## src/rtl/cmd_frame_parser.sv

```systemverilog
// cmd_frame_parser
//   Assembles framed commands from the USB receive byte stream and holds the
//   waveform-control registers that feed sig_gen.
//   Frame: 0xA5, OPC, DHI, DLO [, CKS]. A frame is judged in the cycle after
//   the rx_valid of its last byte. In that cycle either the target register
//   updates and cmd_ok pulses, or err_frame / err_range pulses and nothing
//   changes.
//   Optional feature macro: FRAME_CHECKSUM_EN. When it is defined a fifth
//   byte CKS = OPC ^ DHI ^ DLO is required.
//
// Handshake: rx_valid_i is a single-cycle strobe with no back-pressure. A
//   byte is consumed on every cycle in which rx_valid_i is high. Back-to-back
//   strobes are allowed.
//
// Ports
//   clk            100 MHz system clock
//   rst_n          synchronous active-low reset
//   rx_byte_i      received byte, valid while rx_valid_i is high
//   rx_valid_i     one-cycle byte strobe
//   state_o        waveform select
//   state_freq_o   frequency word
//   state_amp_o    amplitude code
//   state_phase_o  phase offset
//   cmd_ok_o       pulse: frame applied
//   err_frame_o    pulse: bad opcode or bad checksum
//   err_range_o    pulse: payload out of range
//   err_timeout_o  pulse: inter-byte gap expired inside a frame
//   frame_cnt_o    applied-frame count, wraps 255 -> 0
//   fsm_state_o    current parser FSM state (debug)
module cmd_frame_parser #(
  parameter logic [4:0]  DEF_STATE      = 5'd4,
  parameter logic [11:0] DEF_FREQ       = 12'd1,
  parameter logic [2:0]  DEF_AMP        = 3'd7,
  parameter logic [7:0]  DEF_PHASE      = 8'd0,
  parameter logic [4:0]  MAX_STATE      = 5'd7,
  parameter int          TIMEOUT_CYCLES = 100000,
  parameter int          TO_W           = 17
) (
  input  logic        clk,
  input  logic        rst_n,
  input  logic [7:0]  rx_byte_i,
  input  logic        rx_valid_i,
  output logic [4:0]  state_o,
  output logic [11:0] state_freq_o,
  output logic [2:0]  state_amp_o,
  output logic [7:0]  state_phase_o,
  output logic        cmd_ok_o,
  output logic        err_frame_o,
  output logic        err_range_o,
  output logic        err_timeout_o,
  output logic [7:0]  frame_cnt_o,
  output logic [2:0]  fsm_state_o
);

  typedef enum logic [2:0] {
    S_IDLE = 3'd0,
    S_OPC  = 3'd1,
    S_DHI  = 3'd2,
    S_DLO  = 3'd3
`ifdef FRAME_CHECKSUM_EN
    , S_CKS = 3'd4
`endif
  } fsm_e;

  localparam logic [TO_W-1:0] TO_LAST = TO_W'(TIMEOUT_CYCLES - 1);

  fsm_e            fsm_q, fsm_d;
  logic [7:0]      opc_q, opc_d;
  logic [7:0]      dhi_q, dhi_d;
`ifdef FRAME_CHECKSUM_EN
  logic [7:0]      dlo_q, dlo_d;
`endif
  logic [TO_W-1:0] to_q, to_d;
  logic [4:0]      state_q, state_d;
  logic [11:0]     freq_q, freq_d;
  logic [2:0]      amp_q, amp_d;
  logic [7:0]      phase_q, phase_d;
  logic [7:0]      cnt_q, cnt_d;
  logic            ok_q, ok_d;
  logic            efr_q, efr_d;
  logic            erg_q, erg_d;
  logic            eto_q, eto_d;

  logic            fin;      // last byte of a frame is present this cycle
  logic [7:0]      fin_dlo;  // DLO of the frame being judged
  logic            cks_ok;
  logic            expire;
  logic [15:0]     d16;

  always_comb begin
    fsm_d   = fsm_q;
    opc_d   = opc_q;
    dhi_d   = dhi_q;
`ifdef FRAME_CHECKSUM_EN
    dlo_d   = dlo_q;
`endif
    state_d = state_q;
    freq_d  = freq_q;
    amp_d   = amp_q;
    phase_d = phase_q;
    cnt_d   = cnt_q;
    ok_d    = 1'b0;
    efr_d   = 1'b0;
    erg_d   = 1'b0;
    eto_d   = 1'b0;
    fin     = 1'b0;
    fin_dlo = rx_byte_i;
    cks_ok  = 1'b1;
    // A byte arriving in the expiry cycle wins over the timeout.
    expire  = (fsm_q != S_IDLE) && !rx_valid_i && (to_q == TO_LAST);
    to_d    = (rx_valid_i || fsm_q == S_IDLE || expire) ? '0 : to_q + TO_W'(1);

    case (fsm_q)
      S_IDLE: if (rx_valid_i && rx_byte_i == 8'hA5) fsm_d = S_OPC;
      S_OPC: if (rx_valid_i) begin
        opc_d = rx_byte_i;
        fsm_d = S_DHI;
      end
      S_DHI: if (rx_valid_i) begin
        dhi_d = rx_byte_i;
        fsm_d = S_DLO;
      end
`ifdef FRAME_CHECKSUM_EN
      S_DLO: if (rx_valid_i) begin
        dlo_d = rx_byte_i;
        fsm_d = S_CKS;
      end
      S_CKS: if (rx_valid_i) begin
        fin     = 1'b1;
        fin_dlo = dlo_q;
        cks_ok  = (rx_byte_i == (opc_q ^ dhi_q ^ dlo_q));
        fsm_d   = S_IDLE;
      end
`else
      S_DLO: if (rx_valid_i) begin
        fin   = 1'b1;
        fsm_d = S_IDLE;
      end
`endif
      default: fsm_d = S_IDLE;
    endcase

    if (expire) begin
      fsm_d = S_IDLE;
      eto_d = 1'b1;
    end

    d16 = {dhi_q, fin_dlo};
    if (fin) begin
      // Checksum failure outranks opcode checks, which outrank range checks.
      if (!cks_ok) begin
        efr_d = 1'b1;
      end else begin
        case (opc_q)
          8'h01: if (dhi_q == 8'd0 && fin_dlo <= {3'b000, MAX_STATE}) begin
            state_d = fin_dlo[4:0];
            ok_d    = 1'b1;
          end else erg_d = 1'b1;
          8'h02: if (d16[15:12] == 4'd0 && d16 != 16'd0) begin
            freq_d = d16[11:0];
            ok_d   = 1'b1;
          end else erg_d = 1'b1;
          8'h03: if (dhi_q == 8'd0 && fin_dlo <= 8'd7) begin
            amp_d = fin_dlo[2:0];
            ok_d  = 1'b1;
          end else erg_d = 1'b1;
          8'h04: if (dhi_q == 8'd0) begin
            phase_d = fin_dlo;
            ok_d    = 1'b1;
          end else erg_d = 1'b1;
          default: efr_d = 1'b1;
        endcase
      end
      if (ok_d) cnt_d = cnt_q + 8'd1;
    end
  end

  always_ff @(posedge clk) begin
    if (!rst_n) begin
      fsm_q   <= S_IDLE;
      opc_q   <= 8'd0;
      dhi_q   <= 8'd0;
`ifdef FRAME_CHECKSUM_EN
      dlo_q   <= 8'd0;
`endif
      to_q    <= '0;
      state_q <= DEF_STATE;
      freq_q  <= DEF_FREQ;
      amp_q   <= DEF_AMP;
      phase_q <= DEF_PHASE;
      cnt_q   <= 8'd0;
      ok_q    <= 1'b0;
      efr_q   <= 1'b0;
      erg_q   <= 1'b0;
      eto_q   <= 1'b0;
    end else begin
      fsm_q   <= fsm_d;
      opc_q   <= opc_d;
      dhi_q   <= dhi_d;
`ifdef FRAME_CHECKSUM_EN
      dlo_q   <= dlo_d;
`endif
      to_q    <= to_d;
      state_q <= state_d;
      freq_q  <= freq_d;
      amp_q   <= amp_d;
      phase_q <= phase_d;
      cnt_q   <= cnt_d;
      ok_q    <= ok_d;
      efr_q   <= efr_d;
      erg_q   <= erg_d;
      eto_q   <= eto_d;
    end
  end

  assign state_o       = state_q;
  assign state_freq_o  = freq_q;
  assign state_amp_o   = amp_q;
  assign state_phase_o = phase_q;
  assign cmd_ok_o      = ok_q;
  assign err_frame_o   = efr_q;
  assign err_range_o   = erg_q;
  assign err_timeout_o = eto_q;
  assign frame_cnt_o   = cnt_q;
  assign fsm_state_o   = fsm_q;

endmodule

```

## config.mk

```make
export PLATFORM = ihp-sg13g2
export DESIGN_NAME = cmd_frame_parser
export DESIGN_NICKNAME = d
export VERILOG_FILES = /design/src/rtl/cmd_frame_parser.sv
export SDC_FILE = /design/constraint.sdc
export NUM_CORES = 1
export LEC_CHECK = 0
export BUFFER_PORTS_ARGS = -buffer_cell sg13g2_buf_2
export CAP_MARGIN = 20
export CELL_PAD_IN_SITES_DETAIL_PLACEMENT = 1
export CELL_PAD_IN_SITES_GLOBAL_PLACEMENT = 1
export CORE_ASPECT_RATIO = 0.8
export CORE_MARGIN = 17
export CORE_UTILIZATION = 46
export CTS_CLUSTER_DIAMETER = 150
export DETAILED_ROUTE_END_ITERATION = 12
export PLACE_DENSITY_LB_ADDON = 0.1
export SLEW_MARGIN = 20
export SYNTH_ARGS = -nofsm -noshare
export SYNTH_HDL_FRONTEND = slang
export SYNTH_SLANG_ARGS = --single-unit
```

## constraint.sdc

```tcl
create_clock -name clk -period 1.6 [get_ports clk]
set_input_delay 0 -clock clk [delete_from_list [all_inputs] [get_ports clk]]
set_output_delay 0 -clock clk [all_outputs]
set_load 0.01 [all_outputs]
```

# == Word-level counts from Yosys, hierarchy flattened ==
# Index checks and enable logic that the tools add are counted.
# totals
input_bits,11
word_cells,74
output_inout_bits,43
reg_bits,76
# classes
n_mux,18
n_reduce_logical,26
n_lt_le_gt_ge,1
n_addsub,2
eq_ne,13
n_bitwise,1
# ops
cell,n
adder 17 x 1 -> 17 bit (second input constant),1
equality test 17 bit (second input constant),1
equality test 8 x 2 -> 1 bit (second input constant),2
nonzero test 16 bit,1
2-to-1 mux 3 bit,4
one-hot mux 3 bit (4 select lines),1
AND reduction 3 bit,4
2-to-1 mux 1 bit,11
adder 8 x 1 -> 8 bit (second input constant),1
equality test 8 x 1 -> 1 bit (second input constant),1
equality test 8 x 3 -> 1 bit (second input constant),1
equality test 8 bit (second input constant),1
less-or-equal comparator 8 x 3 -> 1 bit (second input constant),1
logical NOT 8 bit,1
AND reduction 2 bit,4
equality test 3 x 2 -> 1 bit (second input constant),2
inequality test 2 bit (second input constant),3
one-hot mux 1 bit (3 select lines),2
OR reduction 2 bit,3
logical AND 1 bit,5
logical NOT 4 bit,1
AND reduction 4 bit,1
OR reduction 4 bit,1
equality test 3 x 1 -> 1 bit (second input constant),1
6 further kinds,7

# == Longest topological paths before layout ==
# Gate-level depths: netlist of the first run.
# depth
depth_word,6
ltp_mapped,8
ltp_nobuf,6

# == Worst setup path before layout of the first run ==
# OpenSTA, ideal clock, no wires.
# synth_timing
path_kind,register to register
startpoint,reg fsm_q[0] (netlist: fsm_state_o[0])
endpoint,reg cnt_q[7] (netlist: frame_cnt_o[7])
period_less_slack_ns,1.206
arrival_time_ns,1.079
slack_ns,0.394
path_stages_with_launch,8
path_cell_list,dfrbpq_1 > nand2_1 > nor4_2 > and4_1 > a21oi_2 > buf_8 > or4_1 > o21ai_1
# synth_via
elab_chain_cells,3
# synth_lines
element,line_no,text
from (decl),67,"fsm_e fsm_q, fsm_d;"
from (signal assigned),197,fsm_q <= fsm_d;
equality test 3 x 2 -> 1 bit,113,case (fsm_q)
2-to-1 mux 1 bit,113,
AND reduction 2 bit (no line),n/a,
to (signal assigned),208,cnt_q <= cnt_d;
to (decl),78,"logic [7:0] cnt_q, cnt_d;"
# No other way between the ends.
# A chain may end at the register's enable or synchronous reset.

# == Worst setup path after layout of the first run ==
# layout_timing
startpoint,reg dhi_q[4]
endpoint,reg phase_q[6] (netlist: state_phase_o[6])
# layout_via
elab_chain_cells,2
# layout_lines
element,line_no,text
from (decl),69,"logic [7:0] dhi_q, dhi_d;"
from (signal assigned),199,dhi_q <= dhi_d;
logical NOT 8 bit,167,8'h04: if (dhi_q == 8'd0) begin
AND reduction 3 bit (no line),n/a,
to (signal assigned),207,phase_q <= phase_d;
to (decl),77,"logic [7:0] phase_q, phase_d;"
# No other way between the ends.

==> impl_metrics.toml, run 1 <==
[run_status]
status = "finished, violations left"
violations = "fanout limit"

[die]
coreArea_sq_um = 13500
ioPinCount = 54
initial_core_util_pct = 48.2
fp.dieW_um = 167
rows = 27
nWellTaps = 0
die-area_sq_um = 23500
dieHeight_um = 140

[layout]
antennaDiodeCount = 0
fin_area_sq_um = 8080
areaGrowthSynthToFinish_pct = 24.0
drive_gt1_share_pct = 15.2
nets = 535
instances_no_fill = 527

[clock_network]
cts_resized = 0
clk_latency_ns = 0.34
clkTransAtPathRegs_ns = 0.03
cts_buffer_depth = 2
cts_tree = "done"
cts_inserted_buffers = 17
cts_max_level = 4
root_buffer = "buf_4"
clock_sinks = 75

[run]
max_cap_violations = 0

[sta]
slew_headroom_pct = 86.5
finalCritPeriodShare_pct = 91.5
final_hold_viol_count = 0
finalCriticalPeriod_ns = 1.46
drv_fanout = 1
tns_ns = 0
max_slew.worst_pin.slew_ns = 0.338
skew_ns = 0.00419
drv_slew = 0
setup_violations = 0
setup_ws_ns = 0.136
rsz0062_at_grt = "false"
fmax_mhz = 683

[placed_design]
place_ws_ns = 0.161
port_buffers = 52
gp_congestion = 0.482
placed_area_sq_um = 7530
placed_cells = 497
hpwlAfterDp_mm = 10.0

[yosys]
yosysSeqAreaShare_pct = 56.4
synth_cell_type_count = 35
yosysWarnings = 1
synth_commonest_cells = "75 x dfrbpq_1, 47 x nand2_1, 36 x nor2_1, 34 x a21oi_1, 20 x o21ai_1"
synthXorXnorAreaFrac_pct = 4.23
yosysTopAreaCellShare_pct = 56.4
synthSimpleGateAreaFrac_pct = 24.6
synth.mux.area_fraction_pct = 3.06
synthFlopType = "dfrbpq_1"
synth_compound_area_share_pct = 8.52
syn-cell-area_sq_um = 6510
synth_top_cell_by_area = "dfrbpq_1"
yosysMostFrequentCell = "dfrbpq_1"
syn_inst = 364
netlist_top_cells_area = "dfrbpq_1 56%, nand2_1 5.2%, a21oi_1 4.7%, nor2_1 4.0%, mux2_1 3.1%"
yosys_register_bits = 75
syn_avg_cell_area_sq_um = 17.9
synth_comb_area_leader = "simple AND/OR/NAND/NOR gates"

[grt]
grt_overflow_total = 0
grt_util_all_layers_pct = 7.86
grt_pass1_wl_mm = 20.9
antenna_found_initial = 0
grt_max_degree = 17
grt_pass1_vias = 3171

[power]
power_density_nw_per_um2 = 479
peakVddDrop_v = 0.00395
p_leak_nw = 330

[drt]
drt-pass1-iter-count = 5
post-route-drc-count = 0
drt_iter0_drc = 128
wl_per_cell_um = 24.4
wirelength_mm = 12.9
num_vias = 2809
via_per_inst = 5.33
final_antenna_net_count = 0

[critical_path]
cp_max_fo = 8
crit_arrival_ns = 1.67
r2r_setup_slack_ns = 0.14
endpoint_kind = "flip-flop"
cp.required_ns = 1.80
crit_type = "reg2reg"
startpoint_type = "flip-flop"

[min_path]
hold_class = "in2reg"
routing by layer:
metal | part of all wire (%) | vias to the layer above | track usage [%] | wire length [um]
Metal5 | 0 | - | 0 | 0
Metal4 | 0.77 | 0 | 0 | 99
Metal3 | 45 | 20 | 12.7 | 5770
Metal2 | 54 | 1236 | 19.6 | 7000
Metal1 | - | 1553 | - | -
power by group:
part | total, mW | internal, mW | switching, mW
Combinational | 0.0841 | 0.0227 | 0.0614
Clock | 1.27 | 0.763 | 0.507
Sequential | 2.52 | 2.52 | 0.000197
path summary, 6_finish.rpt:
| check | startpoint | end | cells after the start |
|---|---|---|---|
| setup reg to reg | dhi_q[4] | state_phase_o[6] | 6 |
| setup / recovery | dhi_q[4] | state_phase_o[6] | 6 |
| hold reg to reg | state_o[4] | state_o[4] | 1 |
| hold / removal | rx_byte_i[2] | opc_q[2] | 4 |
final cells by class:
type	instances	area, sq um
Clock inverter	5	27.2
Sequential cell	75	3670
Fill cell	888	5440
Inverter	6	32.7
Timing Repair Buffer	83	769
Multi-Input combinational cell	265	2630
Tie cell	76	552
Clock buffer	17	392
worst max-delay path: stages (launching register included):
cell      delay, ns
dfrbpq_1       0.19
nor4_2         0.27
and2_1         0.22
and4_1         0.29
buf_1          0.20
nand2_1        0.08
a21oi_1        0.09
timing repair:
action,4_1_cts,5_1_grt
endpoints found under the setup margin,0,0
endpoints found under the hold margin,31,0
hold buffers,8,0
setup buffers,0,0
logic make-up after synthesis:
family                 Yosys count
multiplexers                    11
XOR/XNOR                        19
flip-flops                      75
other                            2
buffers and inverters           22
AO/OA/AOI/OAI                   59
AND/OR/NAND/NOR                176
flip-flops by register name (all words and copies together), names as in the netlist:
signal and flops:
cmd_ok_o 1, state_phase_o 8, err_range_o 1, err_frame_o 1, state_o 5, fsm_state_o 2
frame_cnt_o 8, state_amp_o 3, dhi_q 8, err_timeout_o 1, to_q 17, state_freq_o 12
opc_q 8
stage by stage:
| stage | util, % | hold WS (ns) | power [mW] |
|---|---|---|---|
| 6_report | 59.7 | 0.0605 | 3.87 |
| 5_1_grt | 59.7 | 0.0650 | 3.99 |
| 4_1_cts | 59.7 | 0.0490 | 3.90 |
| 3_5_place_dp | 55.7 | 0.233 | 2.61 |
| 3_3_place_gp | 55.7 | 0.224 | 2.61 |
| 2_1_floorplan | - | 0.104 | 2.58 |
layout by cell type (no fill, tap or decap), drive strengths merged, types with 7 or more instances in the layout:
cell type and n:
a21oi 36, and2 19, buf 92, dfrbpq 75
dlygate4sd3 8, inv 11, mux2 11, nand2 47
nand2b 13, nand3 19, nand4 9, nor2 36
nor4 7, o21ai 20, tiehi 75, xnor2 7
xor2 12
Note: power is estimated with default switching activity, not from simulation.
==> inputs of run 2 (changes only) <==
--- a/config.mk
+++ b/config.mk
@@ -5,13 +5,14 @@
 export SDC_FILE = /design/constraint.sdc
 export NUM_CORES = 1
 export LEC_CHECK = 0
+export ABC_AREA = 1
 export BUFFER_PORTS_ARGS = -buffer_cell sg13g2_buf_2
 export CAP_MARGIN = 20
 export CELL_PAD_IN_SITES_DETAIL_PLACEMENT = 1
 export CELL_PAD_IN_SITES_GLOBAL_PLACEMENT = 1
 export CORE_ASPECT_RATIO = 0.8
 export CORE_MARGIN = 17
-export CORE_UTILIZATION = 46
+export CORE_UTILIZATION = 45
 export CTS_CLUSTER_DIAMETER = 150
 export DETAILED_ROUTE_END_ITERATION = 12
 export PLACE_DENSITY_LB_ADDON = 0.1
==> run 2 against run 1 <==
  * Synthesized cell count increased by 4.1%
  * Fmax decreased by 1.6%
  * Critical path depth increased by 4
  * Wire length decreased by 4.8%
  * Power about the same
  * Hold slack improved by 0.19 ns
  * Largest power group unchanged
  * The run still ends with fanout limit unresolved
==> impl_metrics.toml, run 2 <==
[yosys]
syn-cell-area_sq_um = 6170
synth_top_cell_by_area = "dfrbpq_1"
yosys_register_bits = 75
yosysWarnings = 1
yosysMostFrequentCell = "dfrbpq_1"
synth_cell_type_count = 26
yosysTopAreaCellShare_pct = 59.5
netlist_top_cells_area = "dfrbpq_1 60%, a21oi_1 7.5%, o21ai_1 7.1%, inv_1 5.3%, nor3_1 3.8%"
synth_commonest_cells = "75 x dfrbpq_1, 60 x inv_1, 51 x a21oi_1, 48 x o21ai_1, 31 x nor2_1"
yosysSeqAreaShare_pct = 59.5
synthFlopType = "dfrbpq_1"
syn_avg_cell_area_sq_um = 16.3
syn_inst = 379

[critical_path]
cp_cell_sequence = "nand2_2 > nor3_2 > nand4_1 > nor3_2 > nand4_1 > buf_2 > nor3_2 > nand2_2 > nand2b_2 > nor2b_2"
cp.required_ns = 1.81
cp_common_cell = "nor3_2"
cp_top_family = "simple AND/OR/NAND/NOR gates"
endpoint_kind = "flip-flop"
critical-path-max-stage-delay_ns = 0.20
cp_slowest_cell = "dfrbpq_1"
startpoint = "to_q[0]"
startpoint_type = "flip-flop"
r2r-start = "to_q[0]"
cp_max_fo = 4
crit_buf_inv = 1
crit_arrival_ns = 1.70
crit_type = "reg2reg"

[grt]
grt_util_all_layers_pct = 7.54
grtUsagemetal3_pct = 11.8
grt_pass1_vias = 3191
busiest_layer = "Metal2"
metal2_usage_pct = 19.1
grt_overflow_total = 0
grt_max_degree = 17
use_metal4_pct = 0
grt_pass1_wl_mm = 19.9
antenna_found_initial = 0

[die]
initial_core_util_pct = 46.3
nWellTaps = 0
fp.dieW_um = 165
die-area_sq_um = 22900
rows = 27
coreArea_sq_um = 13300
dieHeight_um = 139
ioPinCount = 54

[sta]
max_slew.worst_pin.slew_ns = 0.233
drv_fanout = 1
rsz0062_at_grt = "true"
setup_ws_ns = 0.113
fmax_mhz = 673
slew_headroom_pct = 90.7
finalCriticalPeriod_ns = 1.49
drv_slew = 0
setup_violations = 0
skew_ns = 0.00500
finalCritPeriodShare_pct = 92.9
final_hold_viol_count = 0
hold-worst-slack_ns = 0.255

[drt]
final_antenna_net_count = 0
wirelength_mm = 12.3
via_per_inst = 5.31
drt-pass1-iter-count = 7
wl_per_cell_um = 22.2
route.metal4.wl_um = 102
num_vias = 2925
drt_iter0_drc = 100
wl_metal2_mm = 6.99
post-route-drc-count = 0
wl_metal3_mm = 5.16

[power]
peakVddDrop_v = 0.00674
p_leak_nw = 320
power_density_nw_per_um2 = 490

[placed_design]
hpwlAfterDp_mm = 9.53
gp_congestion = 0.469
port_buffers = 52
place_ws_ns = -0.00720

[min_path]
hold_start = "rst_n"
hold_class = "in2reg"

[run_status]
violations = "fanout limit"
status = "finished, violations left"

[clock_network]
clk_latency_ns = 0.33
cts_max_level = 4
cts_tree = "done"
root_buffer = "buf_4"
cts_inserted_buffers = 17
clkTransAtPathRegs_ns = 0.03
clock_sinks = 75
cts_buffer_depth = 2

[layout]
antennaDiodeCount = 0
nets = 559
drive_gt1_share_pct = 15.8
final_cell_mix = "75 x dfrbpq_1, 75 x tiehi, 65 x inv_1"
fillerInstances = 926
areaGrowthSynthToFinish_pct = 28.1
largest_register_ffs = 17
largest_register = "to_q"

[run]
max_cap_violations = 0
-- run 2: cell types whose count changed after synthesis, moves of 17 or more --
| cell | change |
|---|---|
| nor3_1 | +22 |
| a21oi_1 | +17 |
| and2_1 | -17 |
| nand2_1 | -20 |
| inv_1 | +54 |
| o21ai_1 | +28 |
-- run 2: where the power goes --
| part | switching, mW | internal, mW |
|---|---|---|
| clock network | 0.502 | 0.762 |
| registers | 0.000413 | 2.52 |
| logic | 0.0628 | 0.0287 |
| total | 0.565 | 3.31 |
-- run 2: worst reg2reg max path, delay by kind of cell, from the launching register on --
kind | cells | stage delay, ns
flops | 1 | 0.20
simple gates | 9 | 1.06
buf+inv | 1 | 0.11
-- run 2: cells by family after synthesis --
group	synth area share [%]
flops	59.5
other cells	0.235
xor+xnor	0.470
buf+inv	7.12
simple gates	17.4
compound gates	15.2
-- run 2: stage by stage --
stage	power, mW	cells	utilization, %	TNS [ns]	area [sq um]
after floorplan	2.59	453	-	0	6710
after global placement	2.62	515	54.5	0	7270
after detailed placement	2.62	515	54.5	-0.00720	7270
after CTS	3.90	547	59.0	0	7860
after global routing	3.99	551	59.3	-0.0985	7900
final	3.87	551	59.3	0	7900
-- run 2: worst paths after layout --
| check | endpoint | slack, ns | cells past startpoint |
|---|---|---|---|
| worst max-delay path | to_q[16] | 0.11 | 10 |
| worst min-delay path | state_o[0] | 0.25 | 4 |
| worst max register to register | to_q[16] | 0.11 | 10 |
| worst min register to register | to_q[0] | 0.28 | 1 |
-- run 2: final cells by class --
| class | instances | area (sq um) | share of cell area, % |
|---|---|---|---|
| tie cells | 76 | 552 | 6.98 |
| repair buffers | 90 | 862 | 10.9 |
| inverters | 61 | 334 | 4.23 |
| clock inverters | 5 | 27.2 | 0.344 |
| clock buffers | 17 | 392 | 4.96 |
| flip-flops and latches | 75 | 3670 | 46.5 |
| multi-input cells | 227 | 2060 | 26.1 |
-- run 2: timing repair --
action / CTS / global route
pin swaps: 0 / 6
endpoints found under the setup margin: 2 / 7
gates resized for setup: 1 / 1
hold endpoints to repair: 40 / 0
setup buffers: 0 / 4
hold buffers: 10 / 0
-- run 2: layer usage --
layer	vias to the layer above	share of wire [%]
Metal2	1324	57
Metal5	-	0
Metal3	25	42
Metal4	0	0.83
Metal1	1576	-
